[src/rtl/is_pkg.sv]
// Shared types for the interval-score synchronisation point: point states and per-arc status.
package is_pkg;

    localparam int unsigned MAX_N_IN = 16;

    typedef enum logic [4:0] {
        WAIT_MIN = 5'b00001,
        ARMED    = 5'b00010,
        FIRED    = 5'b00100,
        SKIPPED  = 5'b01000,
        KILLED   = 5'b10000
    } point_state_t;

    typedef struct packed {
        logic min;
        logic max;
        logic skip;
        logic kill;
    } arc_status_t;

endpackage

[src/rtl/arc_tracker.sv]
// Sticky status latch for one incoming interval slot; bits only ever set until reset.
module arc_tracker
    import is_pkg::*;
(
    input  logic        clk,
    input  logic        rst_n,
    input  logic        en,
    input  arc_status_t evt,
    output arc_status_t status
);

    always_ff @(posedge clk or negedge rst_n) begin
        if (!rst_n) begin
            status <= '0;
        end else if (en) begin
            status <= arc_status_t'(status | evt);
        end
    end

endmodule

[src/rtl/event_point.sv]
// Synchronisation point: reduces incoming arc status and decides fire / skip / kill once per reset.
module event_point
    import is_pkg::*;
#(
    parameter int unsigned WIDTH       = 32,
    parameter int unsigned N_IN        = 4,
    parameter bit          INTERACTIVE = 1'b1
) (
    input  logic             clk,
    input  logic             rst_n,
    input  logic [N_IN-1:0]  in_en,
    input  logic [N_IN-1:0]  in_min,
    input  logic [N_IN-1:0]  in_max,
    input  logic [N_IN-1:0]  in_skip,
    input  logic [N_IN-1:0]  in_kill,
    input  logic             trigger,
    input  logic [WIDTH-1:0] global_clock,
    output logic             start,
    output logic             skip_p,
    output logic             kill_p,
    output logic             fired,
    output logic [WIDTH-1:0] fire_time
);

    if (N_IN == 0 || N_IN > MAX_N_IN) begin : g_n_in_check
        $error("event_point: N_IN out of range");
    end

    arc_status_t       evt    [N_IN];
    arc_status_t       flag   [N_IN];
    logic [N_IN-1:0]   cur_min;
    logic [N_IN-1:0]   cur_max;
    logic [N_IN-1:0]   cur_skip;
    logic [N_IN-1:0]   cur_kill;

    // Per-slot view: registered sticky flags OR this cycle's inputs, gated by the slot mask
    for (genvar g = 0; g < N_IN; g++) begin : g_arc
        assign evt[g] = '{min: in_min[g], max: in_max[g], skip: in_skip[g], kill: in_kill[g]};

        arc_tracker u_arc (
            .clk    (clk),
            .rst_n  (rst_n),
            .en     (in_en[g]),
            .evt    (evt[g]),
            .status (flag[g])
        );

        assign cur_min[g]  = in_en[g] & (flag[g].min  | in_min[g]);
        assign cur_max[g]  = in_en[g] & (flag[g].max  | in_max[g]);
        assign cur_skip[g] = in_en[g] & (flag[g].skip | in_skip[g]);
        assign cur_kill[g] = in_en[g] & (flag[g].kill | in_kill[g]);
    end

    logic all_res;
    logic all_skip;
    logic any_kill;
    logic any_max;
    logic can_arm;

    assign all_res  = &(cur_min | cur_skip | ~in_en);
    assign all_skip = (&(cur_skip | ~in_en)) & (|in_en);
    assign any_kill = |cur_kill;
    assign any_max  = |(cur_max & ~cur_skip);
    // A root point (empty mask) arms unconditionally; otherwise at least one real minimum is needed
    assign can_arm  = all_res & ((|cur_min) | ~(|in_en));

    point_state_t state;
    point_state_t next_state;
    logic         fire_now;

    always_comb begin
        next_state = state;
        fire_now   = 1'b0;
        case (state)
            WAIT_MIN: begin
                if (any_kill)      next_state = KILLED;
                else if (all_skip) next_state = SKIPPED;
                else if (can_arm)  next_state = ARMED;
            end
            ARMED: begin
                if (any_kill) begin
                    next_state = KILLED;
                end else if (all_skip) begin
                    next_state = SKIPPED;
                end else if (!INTERACTIVE || trigger || any_max) begin
                    next_state = FIRED;
                    fire_now   = 1'b1;
                end
            end
            default: next_state = state;
        endcase
    end

    always_ff @(posedge clk or negedge rst_n) begin
        if (!rst_n) begin
            state     <= WAIT_MIN;
            start     <= 1'b0;
            skip_p    <= 1'b0;
            kill_p    <= 1'b0;
            fired     <= 1'b0;
            fire_time <= '0;
        end else begin
            state  <= next_state;
            start  <= fire_now;
            fired  <= fired | fire_now;
            skip_p <= (next_state == SKIPPED);
            kill_p <= (next_state == KILLED);
            if (fire_now) begin
                fire_time <= global_clock;
            end
        end
    end

endmodule

[config.mk]
export PLATFORM = ihp-sg13g2
export DESIGN_NAME = event_point
export DESIGN_NICKNAME = d
export VERILOG_FILES = /design/src/rtl/is_pkg.sv /design/src/rtl/arc_tracker.sv /design/src/rtl/event_point.sv
export SDC_FILE = /design/constraint.sdc
export NUM_CORES = 1
export LEC_CHECK = 0
export ABC_AREA = 0
export BUFFER_PORTS_ARGS = -buffer_cell sg13g2_buf_4
export CORE_MARGIN = 18
export CORE_UTILIZATION = 51
export DETAILED_ROUTE_END_ITERATION = 8
export PLACE_DENSITY_LB_ADDON = 0.15
export SYNTH_ARGS = -nofsm -noshare
export SYNTH_HDL_FRONTEND = slang
export SYNTH_SLANG_ARGS = --single-unit
[constraint.sdc]
create_clock -name clk -period 1.5 [get_ports clk]
set_input_delay 0.15 -clock clk [delete_from_list [all_inputs] [get_ports clk]]
set_output_delay 0.15 -clock clk [all_outputs]
set_load 0.01 [all_outputs]
After elaboration in Yosys (flattened, before gate mapping). Index checks and enable logic that the tools add are counted.

Eq/ne operators: 4. Reduce and logical (&&, ||, !) cells: 7. Bitwise operators: 47. Mux-type cells: 11.

Operator list (count): $mux W5 (6); $or A4 B4 Y4 (7); $and A1 B1 Y1 (18); $or A1 B1 Y1 (18); $reduce_or A4 Y1 (4); $pmux W5 S2 (1); $not A4 Y4 (2); $reduce_and A4 Y1 (2); $eq A5 B1 Y1 const B (1); $eq A5 B2 Y1 const B (1); $eq A5 B4 Y1 const B (1); $eq A5 B5 Y1 const B (1); $and A4 B4 Y4 (1); $mux W1 (4); $logic_or A1 B1 Y1 (1); $not A1 Y1 (1).

Output and inout bits: 36. Logic and storage cells: 91. Input port bits: 55. Register bits after elaboration: 57.

Logic depth before layout (Yosys ltp). Gate-level depths: netlist of run 1.

Depth in word-level cells: 11. Mapped depth: 9. Gate-level depth less buffers: 6.

Cells and area by module. Synthesis of run 1 repeated with hierarchy kept, for this count alone.

Cell total of the unflattened synthesis: 188. Area total of the unflattened synthesis: 4494.2 um^2.

By module, submodules not included: event_point (instances 1, cells an instance 156, seq. area each 2008.5 um^2, area an instance 3507.2 um^2); arc_tracker (instances 4, cells an instance 8, seq. area each 196.0 um^2, area an instance 246.8 um^2).

Worst setup path before layout of run 1. Ideal clock, no wire load.

Path type: register -> register. Start point: register state[2]. End point: register fire_time[10]. Stages on the path, launching flop included: 8. Slack: 0.294 ns. Buffers on the path: 2. Period minus slack after synthesis: 1.206 ns. Library setup time: 0.122 ns. Data arrival time: 1.085 ns. Required time: 1.378 ns. Path through: dfrbpq_1 nor3_1 nand3_1 or2_1 a221oi_1 buf_8 buf_16 mux2_1.

Cells in the longest elaborated chain, start to end: 2.

RTL lines: start: declaration (RTL line event_point.sv:67) `point_state_t state;`; start signal: assignment (RTL line event_point.sv:103) `state <= next_state;`; $eq A5 B2 Y1 (RTL line event_point.sv:74) `case (state)`; $mux W1 (RTL line event_point.sv:74); end signal: assignment (RTL line event_point.sv:109) `fire_time <= global_clock;`; end: declaration (RTL line event_point.sv:22) `output logic [WIDTH-1:0] fire_time`.

No other way between the ends. A chain may end at the register's enable or synchronous reset.

Worst setup path after layout of run 1.
Start point: register g_arc[0].u_arc.status[0] (netlist name). End point: register fire_time[22].

Cells in the longest elaborated chain, start to end: 5.

RTL lines: start: declaration (RTL line arc_tracker.sv:9) `output arc_status_t status`; start signal: assignment (RTL line arc_tracker.sv:16) `status <= arc_status_t'(status | evt);`; $or A1 B1 Y1 (RTL line event_point.sv:51) `assign cur_kill[g] = in_en[g] & (flag[g].kill | in_kill[g]);`; $and A1 B1 Y1 (RTL line event_point.sv:51); $reduce_or A4 Y1 (RTL line event_point.sv:62) `assign any_kill = |cur_kill;`; $mux W1 (RTL line event_point.sv:81) `if (any_kill) begin`; $mux W1 (RTL line event_point.sv:74).

No other way between the ends.

==> summary.txt, run 1 <==
STA
  • Hold_ws: roughly 15 ps
  • Max-fanout violation count: 1
  • Max_slew headroom: 0.885
  • Fmax: just over 700 MHz
  • Final WS setup: slightly above 100 ps
  • Final worst path period need: 1400 ps
  • Period utilisation layout: 0.931
  • Slew of the pin with the lowest slew margin: ~290 ps
  • Slew Viols, Final: 0
  • Clk_skew: 3.69 ps
  • Final setup viols: 0
  • TNS Setup: 0 ps
  • Fin. Hold Viols: 0

GRT
  • Grt total ovfl: 0
  • First-pass GRT wire length: roughly 13000 um
  • Gr usage total: 0.0728
  • Vias in the first global route: 1985
  • Largest net degree at the start of global routing: 17
  • Initial antenna violation count: 0

Floorplan
  • Die ar.: 16900 um^2
  • Die Span X: around 130 um
  • Die Ht: approximately 130 um
  • IO Pins: 91
  • Well-Tap Cells: 0
  • Core Footprint: around 8500 um^2
  • Rows: 24
  • Initial core utilization: 0.532

Clocking
  • Clk sinks: 57
  • H-tree levels: 4
  • Clock Latency Late Sink: approximately 330 ps
  • CTS tree: built
  • Root Buffer: buf_4
  • Maximum buffer depth of the clock tree: 2
  • CTS clk-pin slew, worst paths: about 30 ps
  • TritonCTS buffer count: 17

Routing
  • Via density: approximately 5.7
  • Remaining antenna violation count after routing: 0
  • Initial DRC count: 138
  • Drt first pass iters: 4
  • WL/cell: roughly 28 um
  • Vias: ~2000
  • Remaining DRCs: 0
  • Final wirelength: ~9700 um

Power
  • VDD IR max: about 4.5 mV
  • Total design power: 3.63 mW
  • Leak: roughly 180 nW
  • PD cells: 536 nW/um^2

Layout
  • Fill count: between 300 and 400
  • Nets: 400
  • Area Overhead vs Synth: 50.3%
  • Share of layout cells above drive strength 1: 0.334
  • Multi-input gate area: 1520 um^2
  • Number of inserted diodes: 0
  • Utilization after layout: 0.799
  • Register area: ~2800 um^2

Critical path
  • Crit-path cells: o21ai_1, nand4_1, or2_1, a221oi_1, buf_8, buf_1, mux2_1
  • Cell with the largest stage delay on the worst path: a221oi_1
  • CP Max Fanout: 6
  • Crit path required time: roughly 1700 ps
  • CP Data Arrival Time: 1610 ps
  • Startpoint Class: register
  • CP Capture Type: register
  • Worst Setup Path Type: reg2reg
  • Delay of the slowest critical-path stage: 200 ps

Logic synthesis
  • Post-Syn Instances: around 190
  • Post-Syn Area: around 4500 um^2
  • Yosys warns: 1
  • Post-synthesis sequential area ratio: 0.618
  • Mean Syn Cell Area: about 24 um^2
  • #FFs+latches synth: between 50 and 60
  • Yosys cell types: 27
  • Syn_nets: about 240

Placed design
  • Input/output buffers: 90
  • Pre-CTS setup slack: 17.9 ps
  • GPL Wtd Cong: about 0.55
  • Post-detail-place hpwl: 7000 um

Worst hold path
  • Worst min path class: in2reg

Status
  • Status: complete, but fails checks
  • Failing checks: max-fanout violations

Run
  • # Max-Cap Violations: 0
-- registers in the layout (all words and copies together), names as in the netlist --
signal,count
fire_time,32
state,5
start,1
g_arc.u_arc.status,16
fired,1
skip_p,1
kill_p,1
-- worst max-delay path: cells and delay by family, from the launching register on --
kind / cells / cell delay, ps
DFF: 1 / 180
AOI/OAI and AO/OA: 2 / 310
muxes: 1 / 190
and+or+nand+nor: 2 / 310
buffers and inverters: 2 / 300
-- cell families (layout without fill, tap and decap cells) --
kind of cell | count (synthesis) | count (layout) | synth area share
DFF | 57 | 57 | 0.618
and+or+nand+nor | 54 | 54 | 0.118
AOI/OAI and AO/OA | 34 | 34 | 0.0860
muxes | 32 | 32 | 0.129
buffers and inverters | 9 | 172 | 0.0462
xor gates and xnor gates | 1 | 1 | 0.00321
-- final timing paths --
kind / endpoint / start / slack (ps) / cells past startpoint
worst max-delay path: fire_time[22] / g_arc[0].u_arc.status[0] / 100 / 7
worst min-delay path: fire_time[30] / global_clock[30] / 10 / 2
worst max register to register: fire_time[22] / g_arc[0].u_arc.status[0] / 100 / 7
worst min register to register: g_arc[0].u_arc.status[2] / g_arc[0].u_arc.status[2] / 280 / 1
max in group asynchronous: g_arc[1].u_arc.status[0] / rst_n / 990 / 3
min in group asynchronous: fire_time[8] / rst_n / 210 / 2
-- layer usage --
layer   part of all wire  GRT usage  wire length (um)  vias to the layer above
Metal1                 -          -                 -                     1049
Metal2              0.59      0.196              5720                      911
Metal3              0.38      0.107              3690                       42
Metal4             0.026   0.000829               249                        2
Metal5            0.0017          0                16                        -
-- metrics by stage --
| step | std cells | instance area, um^2 |
|---|---|---|
| 2_1_floorplan | 187 | 4520 |
| 3_3_place_gp | 294 | 5840 |
| 3_5_place_dp | 294 | 5840 |
| 4_1_cts | 318 | 6270 |
| 5_1_grt | 350 | 6790 |
| 6_report | 350 | 6790 |
-- synthesized netlist by cell type --
cell | instances | share of area
or3_1 | 1 | 0.0028
inv_1 | 3 | 0.0036
buf_8 | 2 | 0.010
nor3_1 | 7 | 0.014
dfrbpq_1 | 57 | 0.62
nand2_1 | 1 | 0.0016
nor4_2 | 1 | 0.0048
nand4_1 | 3 | 0.0072
nor4_1 | 10 | 0.024
or4_1 | 2 | 0.0064
a21o_1 | 17 | 0.048
or2_1 | 8 | 0.016
buf_2 | 1 | 0.0020
nor2_2 | 2 | 0.0048
nand3_1 | 2 | 0.0040
nand2b_1 | 4 | 0.0080
mux2_1 | 32 | 0.13
buf_16 | 3 | 0.030
nor2b_1 | 2 | 0.0040
nor2_1 | 10 | 0.016
a21oi_1 | 4 | 0.0080
xor2_1 | 1 | 0.0032
a221oi_1 | 2 | 0.0064
nor3_2 | 1 | 0.0036
a21o_2 | 1 | 0.0032
o21ai_1 | 9 | 0.018
a22oi_1 | 1 | 0.0024
-- where the power goes --
| part | switching (mW) | total [mW] | internal, mW |
|---|---|---|---|
| Combinational | 0.105 | 0.297 | 0.192 |
| Sequential | 0.0240 | 2.09 | 2.07 |
| Clock | 0.432 | 1.25 | 0.815 |
| Total | 0.561 | 3.63 | 3.07 |
-- layout by cell type (no fill, tap or decap), drive strengths merged --
cell / count
buf: 133
dfrbpq: 57
mux2: 32
dlygate4sd3: 29
a21o: 18
nor2: 12
nor4: 11
inv: 10
o21ai: 9
or2: 8
nor3: 8
a21oi: 4
nand2b: 4
nand4: 3
nor2b: 2
a221oi: 2
nand3: 2
or4: 2
or3: 1
xor2: 1
nand2: 1
a22oi: 1
-- area by class of cell --
class,instances,share of cell area
clock buffer,17,0.0578
clock inverter,7,0.00561
inverter,3,0.00241
multi-input combinational,121,0.224
sequential,57,0.411
timing repair buffer,145,0.298
-- repair_timing --
item	4_1_cts	5_1_grt
endpoints found under the setup margin	0	17
hold buffers	0	29
endpoints found under the hold margin	0	29
setup buffers	0	3
gates resized for setup	0	1
Note: power is estimated with default switching activity, not from simulation.
==> inputs of run 2 (changes only) <==
--- a/config.mk
+++ b/config.mk
@@ -8,7 +8,7 @@
 export ABC_AREA = 0
 export BUFFER_PORTS_ARGS = -buffer_cell sg13g2_buf_4
 export CORE_MARGIN = 18
-export CORE_UTILIZATION = 51
+export CORE_UTILIZATION = 45
 export DETAILED_ROUTE_END_ITERATION = 8
 export PLACE_DENSITY_LB_ADDON = 0.15
 export SYNTH_ARGS = -nofsm -noshare
==> summary.txt, run 2 (synthesis gave the netlist of run 1 again) <==
Status
  • Status: complete, but fails checks
  • Failing checks: max-fanout violations

Power
  • Switch share: 0.155 (about the same)
  • Combinational fraction of design power: 0.081 (about the same)
  • Clock power frac: 0.344 (about the same)
  • Sequential fraction of design power: 0.575 (about the same)
  • Switch Pwr: 562 uW (+0.11%)
  • Leak: 256 nW (+46%)
  • P_int: 3.07 mW (about the same)
  • PD cells: 541 nW/um^2 (+1.1%)
  • VDD IR max: 5.03 mV (+11%)

STA
  • Hold_ws: 25.1 ps (+10.2 ps)
  • Max_slew headroom: 0.898 (+0.0126)
  • Final setup viols: 0 (unchanged)
  • TNS Setup: 0 ps (unchanged)
  • Final worst path period need: 1380 ps (-14.2 ps)
  • Fin. Hold Viols: 0 (unchanged)
  • RSZ-0062 raised after global routing: no
  • Period utilisation layout: 0.921 (-0.00945)
  • Fmax: 724 MHz (+1.0%)
  • Slew of the pin with the lowest slew margin: 256 ps (-31.6 ps)
  • Clk_skew: 2.97 ps (-0.728 ps)
  • Max-fanout violation count: 1 (unchanged)
  • Slew Viols, Final: 0 (unchanged)

Critical path
  • Worst r2r dst: fire_time[21]
  • Worst reg2reg path depth: 7 (unchanged)
  • Crit path required time: 1700 ps (about the same)
  • Critical path endpoint: fire_time[21]
  • Origin of the worst setup path: in_skip[3]
  • Worst Setup Path Type: in2reg
  • Startpoint Class: primary input
  • CP Data Arrival Time: 1580 ps (-30 ps)
  • FF-to-FF setup slack: 140 ps (+40 ps)
  • Reg-to-reg startpoint: g_arc[1].u_arc.status[0]
  • CP Max Fanout: 8 (+2)
  • CP Capture Type: register

Routing
  • Remaining DRCs: 0 (unchanged)
  • Drt first pass iters: 4 (unchanged)
  • Remaining antenna violation count after routing: 0 (unchanged)
  • Via density: 5.47 (-4.4%)
  • WL/cell: 26.9 um (-2.6%)
  • Routed wl Metal4: 26 um (-90%)
  • WL Metal2: 5490 um (-4.0%)
  • WL Metal3: 3740 um (+1.4%)
  • Initial DRC count: 72 (-48%)
  • Final wirelength: 9260 um (-4.3%)
  • Vias: 1882 (-6.1%)

Floorplan
  • Die Ht: 136 um (+4.7%)
  • Die ar.: 18500 um^2 (+9.6%)
  • Initial core utilization: 0.460 (-0.0716)
  • Well-Tap Cells: 0 (unchanged)
  • Core Footprint: 9810 um^2 (+16%)
  • IO Pins: 91 (unchanged)
  • Rows: 26 (+8.3%)
  • Die Span X: 136 um (+4.7%)

Clocking
  • Post-CTS Hold Buffers: 0 (unchanged)
  • Maximum buffer depth of the clock tree: 2 (unchanged)
  • H-tree levels: 4 (unchanged)
  • Clk sinks: 57 (unchanged)
  • Root Buffer: buf_4
  • Clock Latency Late Sink: 320 ps (about the same)
  • CTS tree: built
  • TritonCTS buffer count: 17 (unchanged)
  • CTS resizes: 0 (unchanged)
  • Setup Buffers After CTS: 0 (unchanged)
  • CTS clk-pin slew, worst paths: 30 ps (about the same)

Layout
  • Number of inserted diodes: 0 (unchanged)
  • Nets: 394 (-1.5%)
  • Largest registers: fire_time x32, g_arc.u_arc.status x16, state x5
  • Share of layout cells above drive strength 1: 0.343 (+0.00874)
  • Flip-flop count of the largest register after layout: 32 (unchanged)
  • Utilization after layout: 0.684 (-0.115)
  • Area Overhead vs Synth: 48.7%
  • Most frequent cells in the layout: buf_4, dfrbpq_1, mux2_1
  • Most flops, register: fire_time
  • Commonest non-fill, non-tap cell in the layout: buf_4

GRT
  • First-pass GRT wire length: 13200 um (-0.93%)
  • Initial antenna violation count: 0 (unchanged)
  • Grt total ovfl: 0 (unchanged)
  • Gr usage total: 0.0674 (-0.00547)
  • Vias in the first global route: 2003 (+0.91%)
  • Largest net degree at the start of global routing: 17 (unchanged)

Placed design
  • Post-detail-place hpwl: 6900 um (-1.4%)
  • GPL Wtd Cong: 0.531 (-4.2%)
  • Input/output buffers: 90 (unchanged)

Worst hold path
  • Worst min path class: in2reg

Run
  • # Max-Cap Violations: 0 (unchanged)
[run 2: how the worst min path moves through the flow]
stage / end / slack [ps] / cells after the start / startpoint
floorplan: fire_time[0] / 250 / 0 / rst_n
global placement: g_arc[2].u_arc.status[1] / 270 / 1 / g_arc[2].u_arc.status[1]
detailed placement: g_arc[2].u_arc.status[1] / 270 / 1 / g_arc[2].u_arc.status[1]
CTS: fire_time[18] / 0.4 / 2 / global_clock[18]
global route: g_arc[2].u_arc.status[2] / 3 / 2 / in_max[2]
finish: fire_time[14] / 30 / 2 / global_clock[14]
[run 2: per-layer routing]
| metal | track usage | share of wire | up-vias |
|---|---|---|---|
| Metal1 | - | - | 1041 |
| Metal3 | 0.109 | 0.40 | 8 |
| Metal2 | 0.168 | 0.59 | 833 |
| Metal4 | 0 | 0.0028 | 0 |
| Metal5 | 0 | 0 | - |
[run 2: cell type report]
| cell class | instances | area, um^2 |
|---|---|---|
| Clock buffer | 17 | 392 |
| Clock inverter | 7 | 38.1 |
| Fill cell | 454 | 3100 |
| Inverter | 3 | 16.3 |
| Multi-Input combinational cell | 121 | 1520 |
| Sequential cell | 57 | 2790 |
| Timing Repair Buffer | 139 | 1960 |
[run 2: critical path, stage by stage]
cell and delay [ps]:
dlygate4sd3_1 360, buf_4 80, nand2b_1 90, nor3_1 120, nor4_1 90, a221oi_1 180
buf_2 180, buf_2 150, mux2_1 180
[run 2: metrics by stage]
step | std cells | setup WS, ps | area [um^2] | power [mW]
after floorplan | 187 | 294 | 4520 | 2.17
after global placement | 290 | 61.2 | 5790 | 2.35
after detailed placement | 290 | 75.5 | 5790 | 2.35
after CTS | 314 | 99.7 | 6220 | 3.61
after global routing | 344 | 8.71 | 6710 | 3.76
final | 344 | 118 | 6710 | 3.63
[run 2: power by group through the flow]
stage | logic [mW] | clock network [mW] | registers, mW
after floorplan | 0.0534 | 0 | 2.11
after global placement | 0.243 | 0 | 2.11
after detailed placement | 0.246 | 0 | 2.11
after CTS | 0.247 | 1.28 | 2.09
after global routing | 0.318 | 1.34 | 2.09
final | 0.296 | 1.25 | 2.09
==> inputs of run 3 (changes only) <==
--- a/config.mk
+++ b/config.mk
@@ -13,4 +13,5 @@
 export PLACE_DENSITY_LB_ADDON = 0.15
 export SYNTH_ARGS = -nofsm -noshare
 export SYNTH_HDL_FRONTEND = slang
+export SYNTH_HIERARCHICAL = 1
 export SYNTH_SLANG_ARGS = --single-unit
==> summary.txt, run 3 <==
Floorplan
  • Die ar.: 18500 um^2 (-0.36%)
  • Core Footprint: 9770 um^2 (-0.48%)
  • IO Pins: 91 (unchanged)
  • Die Span X: 136 um (-0.18%)
  • Rows: 26 (unchanged)
  • Initial core utilization: 0.460 (about the same)
  • Die Ht: 136 um (-0.18%)
  • Well-Tap Cells: 0 (unchanged)

Logic synthesis
  • Syn_nets: 243 (+0.41%)
  • Post-synthesis sequential area ratio: 0.621 (+0.00300)
  • Yosys warns: 7 (+6)
  • Main area contributors after synthesis: dfrbpq_1, mux2_1, a21o_1
  • Count leader, synth: dfrbpq_1
  • Area leader, netlist: dfrbpq_1
  • Top cell type's share of synthesized area: 0.621 (+0.00300)
  • Mean Syn Cell Area: 23.9 um^2 (-1.0%)
  • Post-synth top cells: dfrbpq_1, mux2_1, a21o_1
  • Post-Syn Instances: 188 (+0.53%)
  • #FFs+latches synth: 57 (unchanged)
  • Predominant post-synthesis flop cell: dfrbpq_1
  • Post-Syn Area: 4490 um^2 (-0.48%)
  • Yosys cell types: 27 (unchanged)

Layout
  • Number of inserted diodes: 0 (unchanged)
  • Nets: 389 (-1.3%)
  • Fill count: 469 (+3.3%)
  • Utilization after layout: 0.672 (-0.0119)
  • Area Overhead vs Synth: 46.1%
  • Most flops, register: fire_time
  • Flip-flop count of the largest register after layout: 32 (unchanged)
  • Commonest non-fill, non-tap cell in the layout: buf_4
  • Share of layout cells above drive strength 1: 0.333 (-0.00969)
  • Most frequent cells in the layout: buf_4, dfrbpq_1, mux2_1
  • Largest registers: fire_time x32, g_arc.u_arc/status x16, state x5

Critical path
  • Crit-path cells: dlygate4sd3_1, buf_4, o21ai_1, nand4_1, buf_1, nor4_1, a221oi_1, and3_1
  • CP Capture Type: register
  • CP Data Arrival Time: 1560 ps (-20 ps)
  • Startpoint Class: primary input
  • CP top delay family: buffers and inverters
  • FF-to-FF setup slack: 180 ps (+40 ps)
  • Buf/Inv on CP: 3 (-1)
  • Cell with the largest stage delay on the worst path: dlygate4sd3_1
  • CP Max Fanout: 6 (-2)
  • Crit path required time: 1710 ps (about the same)
  • Delay of the slowest critical-path stage: 370 ps (about the same)
  • Worst Setup Path Type: in2reg

STA
  • Final setup viols: 0 (unchanged)
  • TNS Setup: 0 ps (unchanged)
  • Fin. Hold Viols: 0 (unchanged)
  • Max-fanout violation count: 1 (unchanged)
  • Slew Viols, Final: 0 (unchanged)
  • Period utilisation layout: 0.898 (-0.0235)
  • RSZ-0062 raised after global routing: no
  • Slew of the pin with the lowest slew margin: 226 ps (-29.9 ps)
  • Final worst path period need: 1350 ps (-35.3 ps)
  • Clk_skew: 2.08 ps (-0.890 ps)
  • Fmax: 742 MHz (+2.6%)
  • Max_slew headroom: 0.910 (+0.0119)

Clocking
  • Root Buffer: buf_4
  • Maximum buffer depth of the clock tree: 2 (unchanged)
  • Clock Latency Late Sink: 330 ps (about the same)
  • Clk sinks: 57 (unchanged)
  • H-tree levels: 4 (unchanged)
  • CTS tree: built
  • TritonCTS buffer count: 17 (unchanged)
  • CTS clk-pin slew, worst paths: 30 ps (about the same)

GRT
  • Gr usage total: 0.0665 (-0.000835)
  • Largest net degree at the start of global routing: 17 (unchanged)
  • Vias in the first global route: 2000 (-0.15%)
  • Grt total ovfl: 0 (unchanged)
  • Initial antenna violation count: 0 (unchanged)
  • First-pass GRT wire length: 13100 um (-0.60%)

Status
  • Failing checks: max-fanout violations
  • Status: complete, but fails checks

Placed design
  • Input/output buffers: 90 (unchanged)
  • GPL Wtd Cong: 0.548 (+3.2%)
  • Post-detail-place hpwl: 6870 um (-0.42%)

Routing
  • Remaining DRCs: 0 (unchanged)
  • WL/cell: 25.7 um (-4.7%)
  • Vias: 1891 (+0.48%)
  • Drt first pass iters: 4 (unchanged)
  • Remaining antenna violation count after routing: 0 (unchanged)
  • Initial DRC count: 115 (+60%)
  • Via density: 5.58 (+2.0%)
  • Final wirelength: 8700 um (-6.1%)

Power
  • Leak: 257 nW (+0.32%)
  • VDD IR max: 5.03 mV (about the same)
  • PD cells: 548 nW/um^2 (+1.2%)

Run
  • # Max-Cap Violations: 0 (unchanged)

Worst hold path
  • Worst min path class: in2reg
==> run 3: cell types whose count changed after synthesis, sizes merged, moves of 3 or more <==
cell	previous run	this run
or2	8	4
nand2	1	4
and2	0	5
nor4	11	8
nor2	12	8
nand2b	4	8
==> run 3: kinds of logic after synthesis <==
| logic type | after synthesis | share of synthesized area |
|---|---|---|
| mux | 32 | 0.129 |
| xor+xnor | 1 | 0.00323 |
| flops | 57 | 0.621 |
| simple gates | 52 | 0.113 |
| buf+inv | 11 | 0.0464 |
| compound gates | 35 | 0.0868 |
==> run 3: repair_timing <==
action / 4_1_cts / 5_1_grt
setup buffers: 0 / 0
hold buffers: 1 / 21
endpoints found under the hold margin: 1 / 21
gates resized for setup: 0 / 0
==> run 3: cell type report <==
| type | count | area, um^2 | share of cell area |
|---|---|---|---|
| clock buffers | 17 | 392 | 0.0597 |
| clock inverters | 7 | 38.1 | 0.00580 |
| inverters | 5 | 27.2 | 0.00415 |
| multi-input cells | 120 | 1490 | 0.227 |
| flip-flops and latches | 57 | 2790 | 0.425 |
| repair buffers | 133 | 1820 | 0.278 |
==> run 3: metrics by stage <==
step / worst slack, ps / std cells / instance area (um^2) / power [mW] / hold slack, ps
floorplan: 388 / 188 / 4490 / 2.14 / 247
finish: 153 / 339 / 6560 / 3.60 / 15.2
detailed placement: 187 / 293 / 5780 / 2.33 / 276
global placement: 208 / 293 / 5780 / 2.33 / 270
CTS: 170 / 318 / 6220 / 3.59 / 1.80
global route: 47.8 / 339 / 6560 / 3.72 / 0.0154
==> run 3: power by group <==
| part | total, mW | internal (mW) | switching [mW] |
|---|---|---|---|
| logic | 0.268 | 0.175 | 0.0936 |
| registers | 2.08 | 2.06 | 0.0216 |
| clock network | 1.25 | 0.815 | 0.437 |
| total | 3.60 | 3.04 | 0.552 |
==> run 3: path summary, 6_finish.rpt <==
check,startpoint,end,depth (start not counted)
max,in_kill[2],skip_p,8
min,in_max[3],g_arc[3].u_arc/status[2],2
max reg2reg,state[4],fire_time[3],7
min reg2reg,g_arc[1].u_arc/status[1],g_arc[1].u_arc/status[1],1
max in group asynchronous,rst_n,fire_time[11],3
min in group asynchronous,rst_n,state[4],1
==> run 3: routing by layer <==
metal	part of all wire	GRT usage	wire length [um]	vias to the layer above
Metal4	0.0097	0	84	0
Metal3	0.47	0.112	4090	14
Metal2	0.52	0.159	4520	859
Metal1	-	-	-	1018
Metal5	0	0	0	-
